$ cat src/rtl/algo_4r1w_rd_tracker.sv
// Read-response tracker for the 4R1W algorithmic memory: pairs each accepted read with its
// returning rd_vld/rd_dout, flags protocol mismatches and counts ECC events per port.
// Optional macro ALGO_4R1W_RD_TRACKER_PADR_EN adds out_padr_o / err_padr_o.
module algo_4r1w_rd_tracker #(
  parameter int unsigned WIDTH      = 32,
  parameter int unsigned BITADDR    = 13,
  parameter int unsigned BITTAG     = 4,
  parameter int unsigned READ_DELAY = 2,
  parameter int unsigned BITPADR    = 20,
  parameter int unsigned BITCNT     = 16
) (
  input  logic                   clk_i,
  input  logic                   rst_ni,
  input  logic                   ready_i,
  input  logic [3:0]             read_i,
  input  logic [4*BITADDR-1:0]   rd_adr_i,
  input  logic [4*BITTAG-1:0]    rd_tag_i,
  input  logic [3:0]             rd_vld_i,
  input  logic [4*WIDTH-1:0]     rd_dout_i,
  input  logic [3:0]             rd_serr_i,
  input  logic [3:0]             rd_derr_i,
  input  logic [4*BITPADR-1:0]   rd_padr_i,
  input  logic                   cnt_clr_i,
  output logic [3:0]             out_vld_o,
  output logic [4*BITTAG-1:0]    out_tag_o,
  output logic [4*BITADDR-1:0]   out_adr_o,
  output logic [4*WIDTH-1:0]     out_dout_o,
  output logic [3:0]             out_err_o,
  output logic [3:0]             mis_err_o,
  output logic [4*BITCNT-1:0]    serr_cnt_o,
  output logic [4*BITCNT-1:0]    derr_cnt_o
`ifdef ALGO_4R1W_RD_TRACKER_PADR_EN
  ,
  output logic [4*BITPADR-1:0]   out_padr_o,
  output logic [4*BITPADR-1:0]   err_padr_o
`endif
);

  localparam int unsigned NP = 4;
  localparam logic [BITCNT-1:0] CNT_MAX = '1;

  logic [READ_DELAY-1:0][NP-1:0]         pv_q, pv_d;
  logic [READ_DELAY-1:0][NP*BITADDR-1:0] pa_q, pa_d;
  logic [READ_DELAY-1:0][NP*BITTAG-1:0]  pt_q, pt_d;

  logic [NP-1:0]         exp_vld;
  logic [NP*BITADDR-1:0] exp_adr;
  logic [NP*BITTAG-1:0]  exp_tag;
  logic [NP-1:0]         hit;

  logic [NP-1:0]         out_vld_q, out_vld_d;
  logic [NP*BITTAG-1:0]  out_tag_q, out_tag_d;
  logic [NP*BITADDR-1:0] out_adr_q, out_adr_d;
  logic [NP*WIDTH-1:0]   out_dout_q, out_dout_d;
  logic [NP-1:0]         out_err_q, out_err_d;
  logic [NP-1:0]         mis_err_q, mis_err_d;
  logic [NP*BITCNT-1:0]  serr_cnt_q, serr_cnt_d;
  logic [NP*BITCNT-1:0]  derr_cnt_q, derr_cnt_d;

`ifdef ALGO_4R1W_RD_TRACKER_PADR_EN
  logic [NP*BITPADR-1:0] out_padr_q, out_padr_d;
  logic [NP*BITPADR-1:0] err_padr_q, err_padr_d;
`else
  logic unused_padr;
  assign unused_padr = ^rd_padr_i;
`endif

  // Tag pipeline: stage 0 captures the accept, last stage lines up with rd_vld.
  always_comb begin : pipe_next
    pv_d = '0;
    pa_d = '0;
    pt_d = '0;
    pv_d[0] = read_i & {NP{ready_i}};
    pa_d[0] = rd_adr_i;
    pt_d[0] = rd_tag_i;
    for (int unsigned s = 1; s < READ_DELAY; s++) begin
      pv_d[s] = pv_q[s-1];
      pa_d[s] = pa_q[s-1];
      pt_d[s] = pt_q[s-1];
    end
  end

  assign exp_vld = pv_q[READ_DELAY-1];
  assign exp_adr = pa_q[READ_DELAY-1];
  assign exp_tag = pt_q[READ_DELAY-1];
  assign hit     = exp_vld & rd_vld_i;

  // Response stage, mismatch flags and saturating error counters.
  always_comb begin : resp_next
    out_vld_d  = hit;
    out_tag_d  = out_tag_q;
    out_adr_d  = out_adr_q;
    out_dout_d = out_dout_q;
    out_err_d  = out_err_q;
    mis_err_d  = mis_err_q | (rd_vld_i ^ exp_vld);
    serr_cnt_d = serr_cnt_q;
    derr_cnt_d = derr_cnt_q;
`ifdef ALGO_4R1W_RD_TRACKER_PADR_EN
    out_padr_d = out_padr_q;
    err_padr_d = err_padr_q;
`endif
    for (int unsigned i = 0; i < NP; i++) begin
      if (hit[i]) begin
        out_tag_d[i*BITTAG +: BITTAG]    = exp_tag[i*BITTAG +: BITTAG];
        out_adr_d[i*BITADDR +: BITADDR]  = exp_adr[i*BITADDR +: BITADDR];
        out_dout_d[i*WIDTH +: WIDTH]     = rd_dout_i[i*WIDTH +: WIDTH];
        out_err_d[i]                     = rd_serr_i[i] | rd_derr_i[i];
`ifdef ALGO_4R1W_RD_TRACKER_PADR_EN
        out_padr_d[i*BITPADR +: BITPADR] = rd_padr_i[i*BITPADR +: BITPADR];
`endif
      end
      if (rd_vld_i[i]) begin
        if (rd_derr_i[i]) begin
          if (derr_cnt_q[i*BITCNT +: BITCNT] != CNT_MAX)
            derr_cnt_d[i*BITCNT +: BITCNT] = derr_cnt_q[i*BITCNT +: BITCNT] + BITCNT'(1);
`ifdef ALGO_4R1W_RD_TRACKER_PADR_EN
          // A zero double-error count means this is the first derr since the last clear.
          if (derr_cnt_q[i*BITCNT +: BITCNT] == '0)
            err_padr_d[i*BITPADR +: BITPADR] = rd_padr_i[i*BITPADR +: BITPADR];
`endif
        end else if (rd_serr_i[i]) begin
          if (serr_cnt_q[i*BITCNT +: BITCNT] != CNT_MAX)
            serr_cnt_d[i*BITCNT +: BITCNT] = serr_cnt_q[i*BITCNT +: BITCNT] + BITCNT'(1);
        end
      end
    end
    if (cnt_clr_i) begin
      mis_err_d  = '0;
      serr_cnt_d = '0;
      derr_cnt_d = '0;
`ifdef ALGO_4R1W_RD_TRACKER_PADR_EN
      err_padr_d = '0;
`endif
    end
  end

  always_ff @(posedge clk_i or negedge rst_ni) begin : regs
    if (!rst_ni) begin
      pv_q       <= '0;
      pa_q       <= '0;
      pt_q       <= '0;
      out_vld_q  <= '0;
      out_tag_q  <= '0;
      out_adr_q  <= '0;
      out_dout_q <= '0;
      out_err_q  <= '0;
      mis_err_q  <= '0;
      serr_cnt_q <= '0;
      derr_cnt_q <= '0;
`ifdef ALGO_4R1W_RD_TRACKER_PADR_EN
      out_padr_q <= '0;
      err_padr_q <= '0;
`endif
    end else begin
      pv_q       <= pv_d;
      pa_q       <= pa_d;
      pt_q       <= pt_d;
      out_vld_q  <= out_vld_d;
      out_tag_q  <= out_tag_d;
      out_adr_q  <= out_adr_d;
      out_dout_q <= out_dout_d;
      out_err_q  <= out_err_d;
      mis_err_q  <= mis_err_d;
      serr_cnt_q <= serr_cnt_d;
      derr_cnt_q <= derr_cnt_d;
`ifdef ALGO_4R1W_RD_TRACKER_PADR_EN
      out_padr_q <= out_padr_d;
      err_padr_q <= err_padr_d;
`endif
    end
  end

  assign out_vld_o  = out_vld_q;
  assign out_tag_o  = out_tag_q;
  assign out_adr_o  = out_adr_q;
  assign out_dout_o = out_dout_q;
  assign out_err_o  = out_err_q;
  assign mis_err_o  = mis_err_q;
  assign serr_cnt_o = serr_cnt_q;
  assign derr_cnt_o = derr_cnt_q;
`ifdef ALGO_4R1W_RD_TRACKER_PADR_EN
  assign out_padr_o = out_padr_q;
  assign err_padr_o = err_padr_q;
`endif

endmodule

$ cat config.mk
export PLATFORM = ihp-sg13g2
export DESIGN_NAME = algo_4r1w_rd_tracker
export DESIGN_NICKNAME = d
export VERILOG_FILES = /design/src/rtl/algo_4r1w_rd_tracker.sv
export SDC_FILE = /design/constraint.sdc
export NUM_CORES = 1
export LEC_CHECK = 0
export BUFFER_PORTS_ARGS = -buffer_cell sg13g2_buf_2
export CORE_ASPECT_RATIO = 0.7
export CORE_MARGIN = 25
export CORE_UTILIZATION = 25
export CTS_CLUSTER_SIZE = 5
export DETAILED_ROUTE_END_ITERATION = 7
export HOLD_SLACK_MARGIN = 0.03
export PLACE_DENSITY = 0.53
export SYNTH_ARGS = -nofsm -noshare
export SYNTH_HDL_FRONTEND = slang
export SYNTH_SLANG_ARGS = --single-unit
$ cat constraint.sdc
create_clock -name clk_i -period 1.2 [get_ports clk_i]
set_clock_uncertainty 0.1 [all_clocks]
set_input_delay 0.18 -clock clk_i [delete_from_list [all_inputs] [get_ports clk_i]]
set_output_delay 0.18 -clock clk_i [all_outputs]
set_load 0.01 [all_outputs]
==> results.json, run 1 <==
{
  "p_per_area_mw_per_mm2": 916,
  "grt_max_degree": 17,
  "critical-path-top-delay-family": "simple AND/OR/NAND/NOR gates",
  "rsz0062_at_grt": "yes",
  "die_w_um": 487,
  "drt_first_pass_iters": 4,
  "vias": 14679,
  "start_util_pct": 25.3,
  "worst-r2r-setup-slack_ns": -0.05,
  "instances_no_fill": 2603,
  "die_area_mm2": 0.173,
  "synth.distinct_cells": 31,
  "regArea_mm2": 0.0236,
  "setup_ws_ns": -0.0989,
  "max_freq_mhz": 770,
  "cts_tree": "built",
  "ir_worst_vdd_mv": 12.8,
  "cts_root_buffer": "buf_16",
  "setup_viol": 43,
  "synth_top_cell_by_area": "dfrbpq_1",
  "routed_wl_um": 94300,
  "nNetsFinal": 2876,
  "fin_crit_sh_pct": 108,
  "report.final.slew_viol_count": 0,
  "cp_max_fo": 5,
  "reg2reg_depth": 7,
  "syn_area_per_cell_um2": 24.9,
  "pin_count": 632,
  "endpoint_kind": "register",
  "placed_cells": 2207,
  "final_util_pct": 39.0,
  "track_usage_pct": 6.88,
  "drive_gt1_share_pct": 36.0,
  "synthTopCellsByArea": "dfrbpq_1, mux2_1, nor2_1, a21oi_1, xnor2_1",
  "fin_hold_ws_ns": 0.0640,
  "crit_arrival_ns": 1.42,
  "period_needed_ns": 1.30,
  "place.port_buffers": 551,
  "reg2reg_from": "serr_cnt_o[3]",
  "syn-num-nets": 1639,
  "routed_via_density": 5.64,
  "fin_setup_tns_ns": -1.25,
  "rows": 80,
  "synth_seq_cells": 480,
  "cp_slowest_stage_delay_ns": 0.42,
  "path_cells": "buf_2, dlygate4sd3_1, nor2b_2, nand4_1, buf_2, nor3_2, and4_1, nor3_2",
  "hp-class": "in2async",
  "ys.flop_type": "dfrbpq_1",
  "synth_top_area_share_pct": 70.4,
  "num-fill-cells": 7751,
  "hpwlAfterDp_um": 71900,
  "grt_pass1_wl_um": 134000,
  "drt_iter0_drc": 566,
  "grt_pass1_vias": 16228,
  "drtAntennaViolNets": 0,
  "diodes": 0,
  "critPathLaunchType": "input pin",
  "critPathSlowestCell": "dlygate4sd3_1",
  "regToRegEndpoint": "serr_cnt_o[14]",
  "cts_made_buffers": 113,
  "drv_fanout": 1,
  "tapCellCount": 0,
  "post_drt_wl_per_cell_um": 36.2,
  "overflow": 0,
  "status": "finished, violations left",
  "synth_area_mm2": 0.0334,
  "numClockSinks": 480,
  "h-tree-depth": 4,
  "antenna_found_initial": 0,
  "finalWeightedCongestion": 0.622,
  "die_h_um": 356,
  "worst_slew_pin_slew_ns": 0.256,
  "hold_viol_final": 0,
  "drv_cap": 0,
  "core_mm2": 0.132,
  "path_buf_inv": 3,
  "clk_pin_slew_ns": 0.02,
  "violations": "fanout limit, setup timing",
  "syn_inst": 1343,
  "synthToLayoutAreaGrowth_pct": 54.0,
  "leakage_nw": 5530,
  "relSlewSlack_pct": 89.8,
  "clockBufferDepth": 3,
  "insertion_delay_ns": 0.35,
  "route.detailed.drc": 0,
  "critPathKind": "in2reg",
  "crit_required_ns": 1.32,
  "multiInputGateArea_mm2": 0.00964,
  "ys_seq_area_share_pct": 70.4,
  "synth-warning-count": 1
}
-- state kept, by name, indices dropped and copies added, names as in the netlist, 16 cells and up --
name,flops
exp_tag,16
pt_d,16
out_dout_o,128
derr_cnt_o,64
pa_d,52
serr_cnt_o,64
out_adr_o,52
out_tag_o,16
exp_adr,52
-- metal layers --
metal | part of all wire, % | vias up | wire length [um] | GRT usage [%]
Metal1 | - | 7564 | - | -
Metal2 | 48 | 6978 | 45600 | 14.8
Metal3 | 51 | 133 | 48100 | 12.9
Metal4 | 0.64 | 4 | 599 | 0
Metal5 | 0.017 | - | 16 | 0
-- report_power, final --
| part | total [mW] | internal, mW | switching (mW) |
|---|---|---|---|
| registers | 23.8 | 23.3 | 0.498 |
| logic | 3.70 | 2.06 | 1.64 |
| clock network | 19.7 | 13.9 | 5.79 |
-- worst register-to-register path, stage delays in order (launching register included) --
cell and delay [ns]:
dfrbpq_2 0.18, nand4_1 0.17, buf_2 0.13, nor4_2 0.09, buf_2 0.13, nand3_1 0.11
mux2_1 0.15, and2_1 0.08
-- worst max path at each step --
stage,startpoint,end,slack [ns],cells past startpoint
after CTS,serr_cnt_o[1],serr_cnt_o[14],-0.08,7
after global routing,serr_cnt_o[1],serr_cnt_o[7],-0.12,8
after global placement,rd_derr_i[1],serr_cnt_o[23],-0.15,8
final,rd_derr_i[3],serr_cnt_o[53],-0.1,8
after detailed placement,rd_derr_i[0],serr_cnt_o[14],-0.18,7
after floorplan,derr_cnt_o[11],derr_cnt_o[1],-0.02,6
-- layout by cell type, fill, tap and decap left out, types with 4 or more instances in the layout --
cell type,instances
a21oi_1,49
a21oi_2,15
and2_1,26
and3_1,9
and4_1,9
buf_1,281
buf_16,115
buf_2,629
buf_4,43
buf_8,41
dfrbpq_1,460
dfrbpq_2,20
dlygate4sd3_1,215
inv_1,37
mux2_1,208
nand2_1,38
nand2_2,5
nand2b_1,5
nand3_1,45
nand3b_1,6
nand4_1,35
nor2_1,94
nor2_2,12
nor2b_1,15
nor3_1,21
nor3_2,31
nor4_1,4
nor4_2,13
o21ai_1,29
or2_1,13
or3_1,6
xnor2_1,39
xor2_1,19
-- cell families (layout without fill, tap and decap cells) --
family | after synthesis | after routing | synth area share (%)
and+or+nand+nor | 400 | 400 | 11.1
muxes | 208 | 208 | 11.3
AOI/OAI and AO/OA | 96 | 96 | 2.64
DFF | 480 | 480 | 70.4
xor gates and xnor gates | 58 | 58 | 2.52
buffers and inverters | 101 | 1361 | 2.08
-- final cells by class --
type                    instances  share of cell area [%]
clock buffers                 138                    10.3
inverters                      37                   0.391
multi-input cells             762                    18.7
flip-flops and latches        480                    45.8
repair buffers               1186                    24.8
-- cells in the mapped netlist, types with 5 or more instances --
cell	instances
or2_1	13
o21ai_1	29
nor3_1	45
nand3_1	45
nor2_1	104
nand2_1	43
xnor2_1	39
nand4_1	35
a21oi_1	64
and2_1	29
xor2_1	19
nand3b_1	6
or3_1	7
nand2b_1	5
nor2b_1	18
nor4_1	14
dfrbpq_1	480
and4_1	12
mux2_1	208
inv_1	37
nor3_2	7
and3_1	10
buf_1	59
-- what timing repair did --
item / 4_1_cts / 5_1_grt
hold buffers: 215 / 1
pin swaps: 31 / 84
gates resized for setup: 26 / 81
setup buffers: 18 / 28
hold endpoints to repair: 209 / 3
setup endpoints to repair: 54 / 113
-- metrics by stage --
step	power (mW)	instance area (um2)	worst slack (ns)
after CTS	47.4	50900	-0.0823
final	47.1	51500	-0.0989
after floorplan	24.9	33500	-0.0192
after global routing	48.4	51500	-0.118
after global placement	27.1	41800	-0.150
after detailed placement	27.1	41800	-0.176
No activity file was read; power rests on OpenSTA's default activity.
==> run 2: changes to the inputs <==
--- a/config.mk
+++ b/config.mk
@@ -8,11 +8,11 @@
 export BUFFER_PORTS_ARGS = -buffer_cell sg13g2_buf_2
 export CORE_ASPECT_RATIO = 0.7
 export CORE_MARGIN = 25
-export CORE_UTILIZATION = 25
+export CORE_UTILIZATION = 44
 export CTS_CLUSTER_SIZE = 5
 export DETAILED_ROUTE_END_ITERATION = 7
 export HOLD_SLACK_MARGIN = 0.03
-export PLACE_DENSITY = 0.53
+export PLACE_DENSITY = 0.81
 export SYNTH_ARGS = -nofsm -noshare
 export SYNTH_HDL_FRONTEND = slang
 export SYNTH_SLANG_ARGS = --single-unit
==> results.json, run 2 (synthesis gave the netlist of run 1 again) <==
{
  "min_to": "exp_adr[16]",
  "pin_count": 632,
  "placed_area_mm2": 0.0413,
  "cp_max_fo": 3,
  "critPathSlowestCell": "nor3_2",
  "relSlewSlack_pct": 89.6,
  "clockBufferDepth": 3,
  "diodes": 0,
  "hold_viol_final": 0,
  "finalWeightedCongestion": 0.611,
  "fin_crit_sh_pct": 113,
  "cp_slowest_stage_delay_ns": 0.19,
  "antenna_found_initial": 0,
  "min_from": "pa_d[68]",
  "die_area_mm2": 0.106,
  "crit_arrival_ns": 1.43,
  "violations": "fanout limit, setup timing",
  "h-tree-depth": 4,
  "crit_top_cell": "buf_1",
  "place.port_buffers": 551,
  "worst-r2r-setup-slack_ns": -0.15,
  "synthToLayoutAreaGrowth_pct": 53.3,
  "cts_root_buffer": "buf_16",
  "hp-class": "reg2reg",
  "drtAntennaViolNets": 0,
  "drv_fanout": 1,
  "die_w_um": 379,
  "route.detailed.drc": 0,
  "tapCellCount": 0,
  "regToRegEndpoint": "derr_cnt_o[33]",
  "ir_worst_vdd_mv": 15.4,
  "fin_area_mm2": 0.0512,
  "insertion_delay_ns": 0.33,
  "cts_tree": "built",
  "critical-path-top-delay-family": "simple AND/OR/NAND/NOR gates",
  "drive_gt1_share_pct": 37.4,
  "grt_pass1_wl_um": 141000,
  "rsz0062_at_grt": "yes",
  "nNetsFinal": 2850,
  "drt_iter0_drc": 1358,
  "setup_ws_ns": -0.154,
  "overflow": 0,
  "clk_pin_slew_ns": 0.02,
  "path_cells": "nand3_1, buf_1, buf_2, buf_1, nor3_2, a21oi_2, xnor2_1, nor2_1",
  "routed_wl_um": 102000,
  "cts_made_buffers": 113,
  "max_freq_mhz": 738,
  "p_total_mw": 47.4,
  "critPathLaunchType": "register",
  "final_cell_mix": "buf_2, dfrbpq_1, buf_1, dlygate4sd3_1, mux2_1",
  "post_drt_wl_per_cell_um": 39.6,
  "core_mm2": 0.0746,
  "track_usage_pct": 11.8,
  "routed_via_density": 6.36,
  "path_buf_inv": 3,
  "min_path_cells": 0,
  "critPathKind": "reg2reg",
  "leakage_nw": 2050,
  "final_common_cell": "buf_2",
  "largest_register_ffs": 128,
  "num-fill-cells": 2825,
  "p_per_area_mw_per_mm2": 926,
  "start_util_pct": 44.8,
  "crit_required_ns": 1.28,
  "reg2reg_from": "derr_cnt_o[34]",
  "status": "finished, violations left",
  "setup_viol": 36,
  "drt_first_pass_iters": 5,
  "period_needed_ns": 1.35,
  "endpoint_kind": "register",
  "grt_pass1_vias": 16097,
  "hpwlAfterDp_um": 65100,
  "reg2reg_depth": 8,
  "worst_slew_pin_slew_ns": 0.260,
  "drv_cap": 0,
  "numClockSinks": 480,
  "grt_max_degree": 17,
  "rows": 60,
  "die_h_um": 281,
  "report.final.slew_viol_count": 0,
  "vias": 16353
}
run 2: cell count changes in the layout (fill, tap and decap cells not counted), moves of 9 or more:
cell      previous run  this run
buf_4               43        24
buf_1              281       256
dfrbpq_2            20        44
buf_2              629       638
dfrbpq_1           460       436
run 2: cell type report:
cell class	instances	area, um2	area share, %
flip-flops and latches	480	23600	46.1
repair buffers	1160	12500	24.3
multi-input cells	762	9690	18.9
clock buffers	132	5260	10.3
inverters	37	201	0.393
run 2: worst max path at each step:
stage              startpoint             end  cells after the start
2_1_floorplan  derr_cnt_o[11]   derr_cnt_o[1]                      6
6_report       derr_cnt_o[34]  derr_cnt_o[33]                      8
3_5_place_dp           rst_ni  derr_cnt_o[18]                      6
5_1_grt        derr_cnt_o[34]  derr_cnt_o[33]                      8
4_1_cts         serr_cnt_o[0]   serr_cnt_o[9]                      7
3_3_place_gp     rd_derr_i[0]  derr_cnt_o[14]                      8
run 2: power breakdown:
group | internal [mW] | total, mW | switching [mW]
clock | 13.8 | 19.8 | 5.97
sequential | 23.3 | 23.9 | 0.609
combinational | 2.04 | 3.77 | 1.73
total | 39.1 | 47.4 | 8.31
run 2: worst reg2reg max path: stages, from the launching register on:
cell and delay [ns]:
dfrbpq_1 0.18, nand3_1 0.13, buf_1 0.11, buf_2 0.09
buf_1 0.08, nor3_2 0.19, a21oi_2 0.12, xnor2_1 0.11
nor2_1 0.10
run 2: repair_timing:
| item | 4_1_cts | 5_1_grt |
|---|---|---|
| setup buffers | 14 | 60 |
| pin swaps | 22 | 97 |
| hold buffers | 215 | 0 |
| gates resized for setup | 19 | 119 |
| endpoints found under the setup margin | 41 | 111 |
| gates cloned | 0 | 0 |
| endpoints found under the hold margin | 208 | 0 |
run 2: per-stage QoR:
stage / hold WS, ns / instances / worst slack, ns / util, % / setup TNS [ns]
2_1_floorplan: 0.0836 / 1343 / -0.0192 / - / -0.0750
3_3_place_gp: 0.0836 / 2151 / -0.137 / 55.3 / -1.70
3_5_place_dp: 0.0842 / 2155 / -0.259 / 55.4 / -6.41
4_1_cts: 0.0306 / 2516 / -0.0429 / 67.4 / -0.155
5_1_grt: 0.0723 / 2571 / -0.208 / 68.7 / -5.44
6_report: 0.0846 / 2571 / -0.154 / 68.7 / -1.92
run 2: per-layer routing:
metal   wire length [um]  global-route usage [%]  up-vias
Metal2             60200                    33.5     8135
Metal4              6320                   0.949        0
Metal1                 -                       -     7499
Metal3             35400                    14.8      719
Metal5                 0                       0        -
==> run 3: changes to the inputs <==
--- a/config.mk
+++ b/config.mk
@@ -12,7 +12,7 @@
 export CTS_CLUSTER_SIZE = 5
 export DETAILED_ROUTE_END_ITERATION = 7
 export HOLD_SLACK_MARGIN = 0.03
-export PLACE_DENSITY = 0.81
+export PLACE_DENSITY = 0.78
 export SYNTH_ARGS = -nofsm -noshare
 export SYNTH_HDL_FRONTEND = slang
 export SYNTH_SLANG_ARGS = --single-unit
==> constraint.sdc (replaced) <==
create_clock -name clk_i -period 1.3 [get_ports clk_i]
set_clock_uncertainty 0.1 [all_clocks]
set_input_delay 0.195 -clock clk_i [delete_from_list [all_inputs] [get_ports clk_i]]
set_output_delay 0.195 -clock clk_i [all_outputs]
set_load 0.01 [all_outputs]
==> results.json, run 3 (synthesis gave the netlist of run 1 again) <==
{
  "status": "finished, violations left",
  "violations": "fanout limit",
  "critPathKind": "reg2reg",
  "core_mm2": 0.0746,
  "min_path_cells": 0,
  "pwr-share-seq_pct": 50.8,
  "switching_share_pct": 17.1,
  "cp_max_fo": 4,
  "track_usage_pct": 11.0,
  "start_util_pct": 44.8,
  "reg2reg_depth": 6,
  "p_sw_mw": 7.40,
  "drv_cap": 0,
  "vias": 15202,
  "final_common_cell": "buf_2",
  "drt_first_pass_iters": 5,
  "final_cell_mix": "buf_2, dfrbpq_1, dlygate4sd3_1, mux2_1, buf_1",
  "relSlewSlack_pct": 90.0,
  "crit_arrival_ns": 1.36,
  "pin_count": 632,
  "period_needed_ns": 1.28,
  "leakage_nw": 2110,
  "insertion_delay_ns": 0.33,
  "power.share.combinational_pct": 7.7,
  "cts_root_buffer": "buf_16",
  "crit_required_ns": 1.39,
  "route.detailed.drc": 0,
  "ir_worst_vdd_mv": 21.4,
  "synthToLayoutAreaGrowth_pct": 47.9,
  "nNetsFinal": 2751,
  "grt_pass1_wl_um": 132000,
  "diodes": 0,
  "max_freq_mhz": 783,
  "cp_slowest_stage_delay_ns": 0.21,
  "drt_iter0_drc": 1110,
  "grt_max_degree": 17,
  "finalWeightedCongestion": 0.578,
  "die_w_um": 379,
  "report.final.slew_viol_count": 0,
  "overflow": 0,
  "antenna_found_initial": 0,
  "largest_register_ffs": 128,
  "endpoint_kind": "register",
  "path_cells": "nand4_1, buf_2, or4_1, nor4_2, xnor2_1, nor2_2",
  "hp-class": "reg2reg",
  "clk_pin_slew_ns": 0.02,
  "fin_hold_ws_ns": 0.0831,
  "p_clk_share_pct": 41.4,
  "cts_made_buffers": 113,
  "drv_fanout": 1,
  "p_total_mw": 43.3,
  "hpwlAfterDp_um": 63300,
  "worst-r2r-setup-slack_ns": 0.02,
  "p_per_area_mw_per_mm2": 876,
  "place.port_buffers": 551,
  "hold_viol_final": 0,
  "routed_via_density": 6.20,
  "grt_pass1_vias": 15398,
  "die_h_um": 281,
  "tapCellCount": 0,
  "critPathLaunchType": "register",
  "die_area_mm2": 0.106,
  "clockBufferDepth": 3,
  "worst_slew_pin_slew_ns": 0.251,
  "post_drt_wl_per_cell_um": 38.0,
  "routed_wl_um": 93300,
  "internal_power_mw": 35.9,
  "numClockSinks": 480,
  "rows": 60,
  "drtAntennaViolNets": 0,
  "rsz0062_at_grt": "yes",
  "critPathSlowestCell": "or4_1",
  "setup_viol": 0,
  "fin_crit_sh_pct": 98.2,
  "drive_gt1_share_pct": 33.3,
  "h-tree-depth": 4,
  "cts_tree": "built"
}
run 3: metrics by stage:
step                      setup TNS [ns]  utilization, %  instances  worst slack [ns]  area [um2]
after global routing              -0.636            66.2       2453           -0.0738       49400
after detailed placement           -2.46            53.9       2091            -0.132       40200
after floorplan                        0               -       1343            0.0108       33400
after CTS                              0            65.5       2419          0.000613       48800
final                                  0            66.2       2453            0.0229       49400
after global placement             -1.16            53.9       2091           -0.0880       40200
run 3: power groups by stage:
stage / clock (mW) / sequential [mW] / combinational [mW]
6_report: 17.9 / 22.0 / 3.34
4_1_cts: 17.9 / 21.9 / 3.26
2_1_floorplan: 0 / 22.2 / 0.765
3_3_place_gp: 0 / 22.0 / 2.76
3_5_place_dp: 0 / 22.0 / 2.81
5_1_grt: 18.7 / 22.1 / 3.55
run 3: critical path, delay by kind of cell (launching register included):
family                 cells  cell delay, ns
XOR/XNOR                   1            0.15
flip-flops                 1            0.20
buffers and inverters      1            0.11
AND/OR/NAND/NOR            4            0.59
run 3: routing by layer:
layer	share of wire [%]	wire length (um)	track usage, %
Metal2	62	57400	31.8
Metal3	34	31700	13.6
Metal5	0.077	72	0
Metal4	4.4	4140	0.559
run 3: worst paths after layout:
| path | end | start |
|---|---|---|
| min reg2reg | exp_adr[14] | pa_d[66] |
| max in group asynchronous | pa_d[63] | rst_ni |
| max | serr_cnt_o[12] | serr_cnt_o[1] |
| min | exp_adr[14] | pa_d[66] |
| min in group asynchronous | serr_cnt_o[16] | rst_ni |
| max reg2reg | serr_cnt_o[12] | serr_cnt_o[1] |
run 3: repair_timing:
action                                  in CTS  in global routing
setup buffers                                4                 32
hold buffers                               211                  2
endpoints found under the setup margin      17                 90
pin swaps                                    5                 46
gates resized for setup                      3                 56
endpoints found under the hold margin      207                  2
run 3: final cells by class:
type / count / area [um2]
fillers: 3013 / 25200
flip-flops and latches: 480 / 23500
repair buffers: 1061 / 11200
multi-input cells: 762 / 9380
clock buffers: 113 / 5130
inverters: 37 / 201
